`src/rtl/fp_mul_round.sv`:
```
// Normalize and round-to-nearest-even stage for the single-precision multiplier.
// Two-entry valid/ready pipeline: s1 normalizes the raw product, s2 rounds and range-checks it.
module fp_mul_round (
  input  logic        clk,
  input  logic        rst_n,
  input  logic        in_valid,
  output logic        in_ready,
  input  logic        in_sign,
  input  logic [8:0]  in_exp,
  input  logic [47:0] in_prod,
  input  logic        in_zero,
  output logic        out_valid,
  input  logic        out_ready,
  output logic [31:0] out_result,
  output logic        out_ovf,
  output logic        out_unf
);

  logic        s1_valid_reg;
  logic        s1_sign_reg;
  logic        s1_zero_reg;
  logic [9:0]  s1_exp_reg;
  logic [22:0] s1_frac_reg;
  logic        s1_guard_reg;
  logic        s1_sticky_reg;

  logic        s2_valid_reg;
  logic [31:0] s2_result_reg;
  logic        s2_ovf_reg;
  logic        s2_unf_reg;

  logic        s2_load;
  logic        s1_advance;
  logic        in_fire;

  logic [22:0] norm_frac;
  logic        norm_guard;
  logic        norm_sticky;
  logic [9:0]  norm_exp;

  logic        round_up;
  logic [23:0] frac_sum;
  logic [9:0]  rnd_exp;
  logic        rnd_ovf;
  logic        rnd_unf;
  logic [31:0] rnd_result;

  assign s2_load    = !s2_valid_reg || out_ready;
  assign s1_advance = s1_valid_reg && s2_load;
  assign in_ready   = !s1_valid_reg || s2_load;
  assign in_fire    = in_valid && in_ready;

  assign out_valid  = s2_valid_reg;
  assign out_result = s2_result_reg;
  assign out_ovf    = s2_ovf_reg;
  assign out_unf    = s2_unf_reg;

  // Leading one sits at bit 47 or 46; exponent is rebiased as a signed 10-bit value.
  always_comb begin
    norm_frac   = in_prod[45:23];
    norm_guard  = in_prod[22];
    norm_sticky = |in_prod[21:0];
    norm_exp    = {1'b0, in_exp} - 10'd127;
    if (in_prod[47]) begin
      norm_frac   = in_prod[46:24];
      norm_guard  = in_prod[23];
      norm_sticky = |in_prod[22:0];
      norm_exp    = {1'b0, in_exp} - 10'd126;
    end
  end

  // A rounding carry out of the fraction leaves frac_sum[22:0] at zero, so only exp moves.
  always_comb begin
    round_up   = s1_guard_reg && (s1_sticky_reg || s1_frac_reg[0]);
    frac_sum   = {1'b0, s1_frac_reg} + {23'd0, round_up};
    rnd_exp    = s1_exp_reg + {9'd0, frac_sum[23]};
    rnd_ovf    = 1'b0;
    rnd_unf    = 1'b0;
    rnd_result = {s1_sign_reg, rnd_exp[7:0], frac_sum[22:0]};
    if (s1_zero_reg) begin
      rnd_result = {s1_sign_reg, 31'd0};
    end else if ($signed(rnd_exp) >= 10'sd255) begin
      rnd_ovf    = 1'b1;
      rnd_result = {s1_sign_reg, 8'hFE, 23'h7FFFFF};
    end else if ($signed(rnd_exp) <= 10'sd0) begin
      rnd_unf    = 1'b1;
      rnd_result = {s1_sign_reg, 31'd0};
    end
  end

  always_ff @(posedge clk) begin
    if (!rst_n) begin
      s1_valid_reg <= 1'b0;
      s2_valid_reg <= 1'b0;
    end else begin
      if (in_fire) begin
        s1_valid_reg <= 1'b1;
      end else if (s1_advance) begin
        s1_valid_reg <= 1'b0;
      end
      if (s2_load) begin
        s2_valid_reg <= s1_valid_reg;
      end
    end
  end

  always_ff @(posedge clk) begin
    if (in_fire) begin
      s1_sign_reg   <= in_sign;
      s1_zero_reg   <= in_zero;
      s1_exp_reg    <= norm_exp;
      s1_frac_reg   <= norm_frac;
      s1_guard_reg  <= norm_guard;
      s1_sticky_reg <= norm_sticky;
    end
  end

  always_ff @(posedge clk) begin
    if (!rst_n) begin
      s2_result_reg <= 32'd0;
      s2_ovf_reg    <= 1'b0;
      s2_unf_reg    <= 1'b0;
    end else if (s1_advance) begin
      s2_result_reg <= rnd_result;
      s2_ovf_reg    <= rnd_ovf;
      s2_unf_reg    <= rnd_unf;
    end
  end

endmodule

```
`config.mk`:
```
export PLATFORM = ihp-sg13g2
export DESIGN_NAME = fp_mul_round
export DESIGN_NICKNAME = d
export VERILOG_FILES = /design/src/rtl/fp_mul_round.sv
export SDC_FILE = /design/constraint.sdc
export NUM_CORES = 1
export LEC_CHECK = 0
export BUFFER_PORTS_ARGS = -buffer_cell sg13g2_buf_2
export CAP_MARGIN = 25
export CORE_MARGIN = 24
export CORE_UTILIZATION = 45
export CTS_CLUSTER_DIAMETER = 40
export DETAILED_ROUTE_END_ITERATION = 16
export GPL_ROUTABILITY_DRIVEN = 0
export PLACE_DENSITY = 0.72
export SYNTH_ARGS = -nofsm -noshare
export SYNTH_HDL_FRONTEND = slang
export SYNTH_SLANG_ARGS = --single-unit
```
`constraint.sdc`:
```
create_clock -name clk -period 1.8 [get_ports clk]
set_input_delay 0.09 -clock clk [delete_from_list [all_inputs] [get_ports clk]]
set_output_delay 0.09 -clock clk [all_outputs]
set_load 0.05 [all_outputs]
```
== Word level (Yosys, flattened, before mapping) ==
Index checks and enable logic that the tools add are counted.
Storage, ports and cells
  bits of input ports: 63
  logic and storage cells: 42
  bits in registers: 73
Cells by class
  multiplexer cells: 14
  add/subtract/negate cells: 4
  reduce and logical (&&, ||, !) cells: 11
  order comparisons: 2
Operators by type and width (count)
  31-bit two-way mux: 3
  23-bit by 1-bit adder with 24-bit output: 1
  23-bit two-way mux: 1
  23-bit OR reduction: 1
  22-bit OR reduction: 1
  9-bit by 7-bit subtractor with 10-bit output, second input constant: 2
  10-bit by 1-bit adder with 10-bit output: 1
  10-bit by 9-bit greater-or-equal comparator with 1-bit output, second input constant: 1
  10-bit by 1-bit <= comparator with 1-bit output, second input constant: 1
  10-bit two-way mux: 1
  1-bit two-way mux: 9
  1-bit logical AND: 3
  1-bit logical OR: 3
  1-bit zero test: 2
  2-bit nonzero test: 1

== Logic depth before layout (Yosys ltp) ==
Gate-level depths: netlist (run 1).
  depth after elaboration: 8
  gate-level depth with buffers: 11
  mapped depth without buffers: 7

== Worst setup path before layout (run 1) ==
Ideal clock, no wire load.
  path type: register to register
  start: register s1_guard_reg
  end: register s2_result_reg[22] (netlist: out_result[22])
  path slack: 0.119 ns
  path buffers: 4
  setup time: 0.128 ns
  period minus slack after synthesis: 1.681 ns
  required time: 1.672 ns
  cell stages (with the launch flop): 12
  arrival time: 1.553 ns
  cells stage by stage: dfrbpq_1 > nand4_1 > buf_4 > or4_1 > nor4_2 > xor2_1 > or2_1 > buf_8 > or2_2 > buf_8 > buf_8 > o21ai_1
Between the ends
  cells in the longest elaborated chain, start to end: 7
RTL lines
  start: declaration: RTL line 24  | logic s1_guard_reg;
  start signal: assignment: RTL line 113  | s1_guard_reg <= norm_guard;
  1-bit logical AND (*): RTL line 74  | round_up = s1_guard_reg && (s1_sticky_reg || s1_frac_reg[0]);
  23-bit by 1-bit adder with 24-bit output (*): RTL line 75  | frac_sum = {1'b0, s1_frac_reg} + {23'd0, round_up};
  10-bit by 1-bit adder with 10-bit output: RTL line 76  | rnd_exp = s1_exp_reg + {9'd0, frac_sum[23]};
  10-bit by 1-bit <= comparator with 1-bit output: RTL line 85  | end else if ($signed(rnd_exp) <= 10'sd0) begin
  31-bit two-way mux: RTL line 85
  31-bit two-way mux (*): RTL line 82  | end else if ($signed(rnd_exp) >= 10'sd255) begin
  31-bit two-way mux (*): RTL line 80  | if (s1_zero_reg) begin
  end signal: assignment: RTL line 124  | s2_result_reg <= rnd_result;
  end: declaration: RTL line 28  | logic [31:0] s2_result_reg;
Every way passes the cells marked *; elsewhere a longest branch is shown, timed or not.
A chain may end at the register's enable or synchronous reset.

== Final worst setup path (run 1) ==
  start: register s1_frac_reg[15]
  end: register s2_result_reg[2] (netlist: out_result[2])
Between the ends
  cells in the longest elaborated chain, start to end: 6
RTL lines
  start: declaration: RTL line 23  | logic [22:0] s1_frac_reg;
  start signal: assignment: RTL line 112  | s1_frac_reg <= norm_frac;
  23-bit by 1-bit adder with 24-bit output (*): RTL line 75
  10-bit by 1-bit adder with 10-bit output (*): RTL line 76
  10-bit by 1-bit <= comparator with 1-bit output: RTL line 85
  31-bit two-way mux: RTL line 85
  31-bit two-way mux (*): RTL line 82
  31-bit two-way mux (*): RTL line 80
Marked as above.

==> run_results.csv, run 1 <==
group,metric,value,unit
run_status,run_status,"finished, violations left",
run_status,violations_in_the_final_reports,"max-fanout violations",
global_routing,grt_use_total,6.993,%
synthesis,yosys-top-cells-area,"sg13g2_dfrbpq_1 (49%), sg13g2_a21oi_1 (7.0%), sg13g2_o21ai_1 (7.0%), sg13g2_nand2_1 (5.4%), sg13g2_xor2_1 (4.8%)",
routing,drc,0,
floorplan,die_area,30660,um2
clock_network,later_pin_clock_latency_in_the_skew_report,0.33,ns
place,worst_slack_placed,-0.02022,ns
cells_and_area,final_core_util,62.87,%
timing,final_critical_path_setup_slack,0.07580,ns
power,power.internal,3241,uW
cells_and_area,final_nets,744,
synthesis,yosys.area.top_type,"sg13g2_dfrbpq_1",
timing,layout_worst_path_cycle_share,95.79,%
routing,totalWireLength,15.78,mm
power,sw_share,19.74,%
timing,final.setup_skew,0.003692,ns
synthesis,synth_common_cells,"sg13g2_dfrbpq_1 (73), sg13g2_a21oi_1 (56), sg13g2_o21ai_1 (56)",
setup_path,cp_capture_type,"flip-flop",
floorplan,start_util,47.43,%
clock_network,cts-htree-levels,4,
routing,drt_iter0_drc,193,
power,power.density,419.2,nW/um2
synthesis,synthMostInstantiatedCell,"sg13g2_dfrbpq_1",
cells_and_area,syn2layout_area_growth,32.54,%
clock_network,clk_root_buffer_cell,"sg13g2_buf_4",
synthesis,mappedNetlistArea,7270,um2
synthesis,synth.top_cell.area_share,49.19,%
cells_and_area,largest_register_ffs,32,
clock_network,tritoncts.num_buffers,17,
place,place.port_buffers,98,
clock_network,tritoncts_num_sinks,73,
power,portion_of_total_power_attributed_to_the_clock_network,27.7,%
power,total_power,4039,uW
global_routing,grt.overflow.total,0,
timing,hold_viol,0,
floorplan,io_pins,99,
setup_path,startpoint_type,"flip-flop",
timing,slew_headroom,90.81,%
timing,finalCriticalPeriod,1.724,ns
power,net-switching-power,797.3,uW
hold_path,worst_hold_path_type,"input pin to flip-flop",
timing,finalHoldWorstSlack,0.008113,ns
timing,worst_pin_slew,0.2305,ns
timing,fin_setup_tns,0,ns
synthesis,ys_warn_count,1,
power,power.combinational.fraction,12.3,%
global_routing,grt_max_degree,17,
place,dp_hpwl,12.61,mm
synthesis,yosys.cell_types.count,32,
timing,rsz_0062_raised_after_global_routing,"false",
global_routing,first_global_vias,3838,
routing,via_count,3620,
routing,routedWlPerCell,23.01,um
synthesis,ys_dominant_reg_cell,"sg13g2_dfrbpq_1",
timing,drv_fanout,1,
setup_path,critical_path_class,"flip-flop to flip-flop",
global_routing,grt_antenna_before_repair,0,
floorplan,core_region_area,15330,um2
clock_network,tritoncts,"built",
routing,detail_route.vias_per_cell,5.277,
routing,dr.pass1.iters,4,
synthesis,syn_inst,447,
setup_path,timing.critical_path.fanout_max,8,
floorplan,floorplan.die.height,175.1,um
clock_network,clock_tree.buffer_depth,2,
routing,final_antenna_net_count,0,
timing,setup_viol_count_final,0,
power,seq_power_share,60.0,%
timing,max_freq,580.0,MHz
synthesis,ys_seq_area_share,49.19,%
floorplan,well_tap_count,0,
cells_and_area,diodes,0,
job,max-cap-violations,0,
clock_network,path_clk_slew,0.03,ns
synthesis,synth_seq_cells,73,
setup_path,worst-endpoint-required,2.01,ns
cells_and_area,drive_above_1_share,18.37,%
floorplan,fp.dieW,175.1,um
global_routing,global_route_wire_length_before_repair,24.61,mm
power,vdd_ir_drop_max,0.007223,V
power,p_leak,0.4122,uW
cells_and_area,final.fill_count,805,
timing,finalMaxSlewViolations,0,
floorplan,rows,32,
synthesis,syn_avg_cell_area,16.26,um2
setup_path,arrival,1.93,ns
logic make-up (layout without fill, tap and decap cells):
group	Yosys count	count (layout)	share of synthesized area, %
DFF	73	73	49.19
AOI/OAI and AO/OA	121	121	15.47
and+or+nand+nor	155	155	19.14
buffers and inverters	47	214	5.565
xor gates and xnor gates	39	39	7.786
muxes	11	11	2.745
other	1	73	0.09983
timing repair:
item	CTS	global route
setup buffers	1	11
endpoints found under the setup margin	11	23
hold buffers	24	1
pin swaps	2	5
endpoints found under the hold margin	28	1
gates resized for setup	1	5
worst max-delay path, stage by stage (launching register included):
cell and delay, ns:
sg13g2_dfrbpq_1 0.24, sg13g2_and4_1 0.24, sg13g2_nand4_1 0.20, sg13g2_nor4_2 0.23
sg13g2_mux2_1 0.22, sg13g2_a21oi_1 0.09, sg13g2_or2_2 0.16, sg13g2_buf_2 0.15
sg13g2_o21ai_1 0.08
cell type report:
cell class,count,area [um2],share of cell area [%]
multi-input cells,326,3291,34.16
inverters,10,54.43,0.5649
tie cells,73,529.8,5.498
repair buffers,180,1755,18.21
flip-flops and latches,73,3576,37.11
clock buffers,17,391.9,4.067
clock inverters,7,38.10,0.3954
power by group through the flow:
stage	Combinational (uW)	Sequential [uW]	Clock (uW)
floorplan	249	2490	0
global placement	449	2440	0
detailed placement	459	2440	0
CTS	492	2420	1140
global route	551	2440	1200
finish	497	2420	1120
worst paths after layout:
kind,to,from,slack (ns),depth (start not counted)
setup reg to reg,out_result[2]$_SDFFE_PN0P_,s1_frac_reg[15]$_DFFE_PP_,0.08,8
hold / removal,s1_frac_reg[18]$_DFFE_PP_,in_prod[42],0.008,3
setup / recovery,out_result[2]$_SDFFE_PN0P_,s1_frac_reg[15]$_DFFE_PP_,0.08,8
hold reg to reg,out_result[26]$_SDFFE_PN0P_,out_result[26]$_SDFFE_PN0P_,0.29,2
metrics by stage:
step / std cells / cell area [um2]
4_1_cts: 674 / 9511
2_1_floorplan: 519 / 7793
6_report: 686 / 9636
5_1_grt: 686 / 9636
3_3_place_gp: 625 / 8675
3_5_place_dp: 625 / 8675
routing by layer:
metal,wire (um),GRT usage [%]
Metal2,8331,17.12
Metal3,7153,11.45
Metal4,297,0
Metal5,0,0
cells in the final DEF (no fill, tap or decap), types with 2 or more instances in the layout:
cell type / synthesis / routed
sg13g2_o21ai_1: 56 / 56
sg13g2_buf_1: 27 / 52
sg13g2_and2_1: 5 / 5
sg13g2_buf_4: 1 / 2
sg13g2_dfrbpq_1: 73 / 73
sg13g2_tiehi: 1 / 73
sg13g2_a21oi_1: 56 / 56
sg13g2_nor2b_1: 25 / 25
sg13g2_nor3_1: 9 / 8
sg13g2_mux2_1: 11 / 11
sg13g2_a22oi_1: 3 / 3
sg13g2_nor3_2: 1 / 2
sg13g2_buf_2: 5 / 100
sg13g2_nor2_1: 14 / 14
sg13g2_xor2_1: 24 / 24
sg13g2_nor4_1: 6 / 6
sg13g2_buf_8: 4 / 18
sg13g2_dlygate4sd3_1: 0 / 25
sg13g2_a21o_1: 6 / 6
sg13g2_nand4_1: 8 / 8
sg13g2_nand3_1: 13 / 13
sg13g2_nor4_2: 2 / 2
sg13g2_inv_1: 10 / 17
sg13g2_nand2b_1: 3 / 3
sg13g2_and4_1: 3 / 2
sg13g2_nand2_1: 54 / 54
sg13g2_xnor2_1: 15 / 15
sg13g2_or2_1: 4 / 4
sg13g2_or4_1: 4 / 4
(Power assumes the default switching activity.)
==> run 2, diff against run 1 <==
==> constraint.sdc (replaced) <==
create_clock -name clk -period 1.4 [get_ports clk]
set_input_delay 0.28 -clock clk [delete_from_list [all_inputs] [get_ports clk]]
set_output_delay 0.28 -clock clk [all_outputs]
set_load 0.05 [all_outputs]
==> run_results.csv, run 2 (synthesized netlist as in run 1, its figures left out) <==
group,metric,value,unit
clock_network,later_pin_clock_latency_in_the_skew_report,0.34,ns
hold_path,hold_start,"in_valid",
routing,totalWireLength,15.86,mm
cells_and_area,layout.cells.most_common_list,"sg13g2_buf_2 (108), sg13g2_buf_1 (98), sg13g2_tiehi (73)",
setup_path,crit-reg2reg-launch,"s1_frac_reg[8]$_DFFE_PP_",
power,vdd_ir_drop_max,0.006525,V
job,max-cap-violations,0,
clock_network,clock_tree.buffer_depth,2,
hold_path,worst_hold_path_type,"input pin to flip-flop",
clock_network,tritoncts.num_buffers,17,
place,dp_hpwl,13.07,mm
routing,drc,0,
setup_path,cpPeakStageDelay,0.22,ns
hold_path,hold_end,"s1_valid_reg$_SDFFE_PN0P_",
setup_path,startpoint_type,"flip-flop",
routing,drt_iter0_drc,144,
timing,finalMaxSlewViolations,0,
floorplan,start_util,47.43,%
cells_and_area,leading_cell_type_in_the_layout_fill_and_taps_excluded,"sg13g2_buf_2",
setup_path,worst_r2r_path_depth,8,
timing,layout_worst_path_cycle_share,109.4,%
routing,routedWlPerCell,21.88,um
floorplan,well_tap_count,0,
setup_path,worst-endpoint-required,1.60,ns
routing,dr.pass1.iters,4,
run_status,violations_in_the_final_reports,"max-fanout violations, negative setup slack",
global_routing,first_global_vias,3869,
power,p_leak,0.3963,uW
floorplan,floorplan.die.height,175.1,um
routing,final_antenna_net_count,0,
floorplan,rows,32,
timing,drv_fanout,1,
setup_path,critical_path_class,"flip-flop to flip-flop",
setup_path,cpMaxStageDelayCell,"sg13g2_and4_2",
global_routing,grt.overflow.total,0,
setup_path,cpLargestDelayFamily,"simple AND/OR/NAND/NOR gates",
floorplan,io_pins,99,
timing,rsz_0062_raised_after_global_routing,"true",
cells_and_area,final.fill_count,763,
global_routing,grt_max_degree,17,
power,power.density,529.3,nW/um2
setup_path,cp_capture_type,"flip-flop",
cells_and_area,final_nets,775,
cells_and_area,drive_above_1_share,24.14,%
setup_path,worst-path-buf-inv,1,
setup_path,timing.critical_path.fanout_max,5,
setup_path,critical_path.reg2reg.endpoint,"out_result[20]$_SDFFE_PN0P_",
timing,hold_viol,0,
clock_network,tritoncts_num_sinks,73,
clock_network,cts-htree-levels,4,
routing,detail_route.vias_per_cell,5.101,
cells_and_area,diodes,0,
place,placed_area,9154,um2
setup_path,regToRegSetupSlack,-0.13,ns
timing,final_critical_path_setup_slack,-0.1312,ns
cells_and_area,stdcell_area,10080,um2
timing,final.setup_skew,0.01162,ns
clock_network,clk_root_buffer_cell,"sg13g2_buf_4",
routing,via_count,3698,
timing,fin_setup_tns,-3.328,ns
hold_path,hold-path-cell-count,3,
setup_path,arrival,1.73,ns
timing,finalCriticalPeriod,1.531,ns
cells_and_area,final_core_util,65.74,%
timing,setup_viol_count_final,32,
global_routing,grt_use_total,6.987,%
timing,worst_pin_slew,0.2163,ns
cells_and_area,syn2layout_area_growth,38.61,%
floorplan,core_region_area,15330,um2
global_routing,global_route_wire_length_before_repair,24.34,mm
clock_network,hold_buffers,0,
floorplan,die_area,30660,um2
global_routing,grt_antenna_before_repair,0,
timing,slew_headroom,91.37,%
clock_network,tritoncts,"built",
setup_path,timing.critical_path.cells,"and4_2 > nand4_1 > nor4_2 > mux2_1 > a21oi_2 > or2_2 > buf_8 > o21ai_1",
run_status,run_status,"finished, violations left",
cells_and_area,largest_register_ffs,32,
floorplan,fp.dieW,175.1,um
timing,max_freq,653.1,MHz
clock_network,path_clk_slew,0.03,ns
place,place.port_buffers,98,
## run 2: cell type report
cell class | instances | area (um2) | share of cell area (%)
inverters | 10 | 59.88 | 0.5942
clock inverters | 7 | 38.10 | 0.3781
tie cells | 73 | 529.8 | 5.257
clock buffers | 25 | 450.0 | 4.465
flip-flops and latches | 73 | 3582 | 35.54
multi-input cells | 326 | 3435 | 34.08
repair buffers | 211 | 1983 | 19.68
## run 2: where the power goes
part           switching (uW)  internal (uW)
clock                     581            940
sequential               58.0           3020
combinational             432            305
## run 2: worst max-delay path by stage
stage | start | endpoint | slack [ns] | depth (start not counted)
finish | s1_frac_reg[8]$_DFFE_PP_ | out_result[20]$_SDFFE_PN0P_ | -0.13 | 8
global route | s1_frac_reg[1]$_DFFE_PP_ | out_result[19]$_SDFFE_PN0P_ | -0.21 | 8
CTS | s1_frac_reg[2]$_DFFE_PP_ | out_result[2]$_SDFFE_PN0P_ | -0.12 | 8
detailed placement | s1_frac_reg[1]$_DFFE_PP_ | out_result[2]$_SDFFE_PN0P_ | -0.19 | 9
global placement | s1_frac_reg[2]$_DFFE_PP_ | out_result[18]$_SDFFE_PN0P_ | -0.13 | 9
floorplan | s1_frac_reg[1]$_DFFE_PP_ | out_result[22]$_SDFFE_PN0P_ | -0.15 | 11
## run 2: metal layers
| layer | GRT usage [%] | wire length (um) | up-vias |
|---|---|---|---|
| Metal1 | - | - | 2063 |
| Metal2 | 16.54 | 8259 | 1579 |
| Metal3 | 11.87 | 7367 | 56 |
| Metal4 | 0 | 233 | 0 |
| Metal5 | 0 | 0 | - |
## run 2: repair_timing
action,CTS,global route
setup buffers,14,7
setup endpoints to repair,33,33
endpoints found under the hold margin,0,0
resized for setup,35,14
pin swaps,12,16
## run 2: tightest hold or removal path: stages
cell and delay [ns]:
sg13g2_buf_2 0.06, sg13g2_a21oi_1 0.04, sg13g2_nor2b_1 0.04
## run 2: through the flow
stage,cells,hold slack [ns],total power (uW),worst slack [ns]
final,725,0.1131,5334,-0.1312
after global routing,725,0.09531,5538,-0.2081
after CTS,721,0.1033,5345,-0.1226
after detailed placement,678,0.2893,3794,-0.1870
after global placement,678,0.2775,3773,-0.1307
after floorplan,519,0.2683,3527,-0.1539
==> run 3, diff against run 2 <==
Settings changed: SETUP_SLACK_MARGIN from default to 0.1.
==> run_results.csv, run 3 (synthesized netlist as in run 1, its figures left out) <==
group,metric,value,unit
run_status,run_status,"finished, violations left",
run_status,violations_in_the_final_reports,"max-fanout violations, negative setup slack",
routing,totalWireLength,15.85,mm
cells_and_area,drive_above_1_share,21.14,%
timing,final.setup_skew,0.005090,ns
timing,rsz_0062_raised_after_global_routing,"true",
timing,final_critical_path_setup_slack,-0.1601,ns
floorplan,rows,32,
routing,dr.pass1.iters,4,
cells_and_area,stdcell_count,719,
setup_path,cp_capture_type,"flip-flop",
power,sw_share,19.93,%
hold_path,hold_start,"in_valid",
cells_and_area,diodes,0,
power,power.density,542.0,nW/um2
global_routing,metal3_usage,11.58,%
routing,drt_iter0_drc,206,
timing,drv_fanout,1,
place,dpl.cell_count,679,
clock_network,path_clk_slew,0.03,ns
clock_network,tritoncts_num_sinks,73,
routing,detail_route.wirelength.metal2,8.307,mm
power,power.combinational.fraction,13.5,%
floorplan,fp.dieW,175.1,um
power,net-switching-power,1057,uW
clock_network,later_pin_clock_latency_in_the_skew_report,0.33,ns
setup_path,startpoint_type,"flip-flop",
routing,detailroute.wirelength.metal4,328,um
cells_and_area,layout.cells.most_common_list,"sg13g2_buf_2 (108), sg13g2_buf_1 (98), sg13g2_tiehi (73)",
setup_path,crit-reg2reg-launch,"s1_guard_reg$_DFFE_PP_",
routing,final_antenna_net_count,0,
floorplan,io_pins,99,
power,portion_of_total_power_attributed_to_the_clock_network,28.5,%
timing,hold_viol,0,
setup_path,worstSetupStartpoint,"s1_guard_reg$_DFFE_PP_",
global_routing,grt.overflow.total,0,
routing,metal3_wirelength,7.182,mm
global_routing,grt_max_degree,17,
routing,detail_route.vias_per_cell,5.111,
global_routing,grt_busiest_layer,"Metal2",
global_routing,globalRoutemetal4Util,0,%
floorplan,floorplan.die.height,175.1,um
clock_network,clock_tree.buffer_depth,2,
hold_path,hold_end,"s1_valid_reg$_SDFFE_PN0P_",
floorplan,well_tap_count,0,
place,dp_hpwl,13.29,mm
clock_network,clk_root_buffer_cell,"sg13g2_buf_4",
timing,setup_viol_count_final,33,
setup_path,worst-endpoint-required,1.60,ns
routing,routedWlPerCell,22.04,um
cells_and_area,leading_cell_type_in_the_layout_fill_and_taps_excluded,"sg13g2_buf_2",
power,power.internal,4247,uW
routing,drc,0,
place,placed_area,9154,um2
setup_path,worst_r2r_path_depth,8,
clock_network,tritoncts,"built",
setup_path,arrival,1.76,ns
timing,finalCriticalPeriod,1.560,ns
global_routing,global_route_wire_length_before_repair,24.93,mm
timing,finalHoldWorstSlack,0.1370,ns
job,max-cap-violations,0,
timing,slew_headroom,92.29,%
hold_path,hold-path-cell-count,3,
routing,via_count,3675,
hold_path,worst_hold_path_type,"input pin to flip-flop",
floorplan,start_util,47.43,%
cells_and_area,final_nets,769,
cells_and_area,largest_register_ffs,32,
power,vdd_ir_drop_max,0.01073,V
timing,layout_worst_path_cycle_share,111.4,%
timing,max_freq,641.0,MHz
timing,finalMaxSlewViolations,0,
floorplan,die_area,30660,um2
cells_and_area,syn2layout_area_growth,34.61,%
setup_path,critical_path_class,"flip-flop to flip-flop",
setup_path,timing.critical_path.fanout_max,7,
global_routing,grt_antenna_before_repair,0,
global_routing,grt_use_total,7.107,%
global_routing,first_global_vias,3862,
clock_network,tritoncts.num_buffers,17,
power,seq_power_share,58.0,%
floorplan,core_region_area,15330,um2
place,place.port_buffers,98,
timing,worst_pin_slew,0.1932,ns
clock_network,cts-htree-levels,4,
setup_path,critical_path.reg2reg.endpoint,"out_result[14]$_SDFFE_PN0P_",
global_routing,gr-usage-metal2,17.47,%
power,p_leak,0.3953,uW
setup_path,regToRegSetupSlack,-0.16,ns
cells_and_area,stdcell_area,9787,um2
cells_and_area,final_core_util,63.85,%
==> run 3: cell types whose count changed in the layout (fill, tap and decap cells not counted), sizes merged <==
cell	previous run	this run
buf	236	230
==> run 3: layout make-up <==
class	instances	area, um2
inverters	10	59.88
clock inverters	7	38.10
tie cells	73	529.8
flip-flops and latches	73	3585
repair buffers	205	1789
clock buffers	25	450.0
multi-input cells	326	3335
fillers	832	5541
==> run 3: worst max-delay path by stage <==
stage                                             end  cells after the start
after floorplan           out_result[22]$_SDFFE_PN0P_                     11
after detailed placement  out_result[15]$_SDFFE_PN0P_                      9
final                     out_result[14]$_SDFFE_PN0P_                      8
after global placement    out_result[22]$_SDFFE_PN0P_                      9
after CTS                 out_result[14]$_SDFFE_PN0P_                      8
after global routing      out_result[11]$_SDFFE_PN0P_                      8
==> run 3: power by group through the flow <==
stage               logic (uW)  registers (uW)  clock network, uW
CTS                        712            3070               1550
detailed placement         695            3100                  0
global route               793            3090               1640
global placement           677            3090                  0
floorplan                  327            3200                  0
finish                     715            3080               1510
==> run 3: through the flow <==
step                worst slack [ns]  power, uW  setup TNS (ns)
global placement            -0.09930       3771          -2.502
global route                 -0.2524       5519          -7.159
finish                       -0.1601       5304          -4.155
detailed placement           -0.2338       3795          -5.001
floorplan                    -0.1538       3531          -3.401
CTS                          -0.1456       5337          -3.559
==> run 3: routing by layer <==
layer,vias to the layer above,part of all wire (%)
Metal1,2058,-
Metal4,3,2.1
Metal3,61,45
Metal2,1553,52
Metal5,-,0.18
==> run 3: worst max-delay path, stage by stage (launching register included) <==
cell	delay [ns]
sg13g2_dfrbpq_2	0.18
sg13g2_nand4_1	0.18
sg13g2_or4_1	0.27
sg13g2_nor4_2	0.12
sg13g2_xor2_1	0.14
sg13g2_or2_1	0.14
sg13g2_or2_2	0.19
sg13g2_buf_8	0.11
sg13g2_o21ai_1	0.09
==> run 3: repair_timing <==
item                                    in CTS  in global routing
gates cloned                                 0                  0
pin swaps                                    5                  3
setup buffers                                6                  2
hold buffers                                 0                  0
gates resized for setup                     12                  6
endpoints found under the setup margin      33                 33
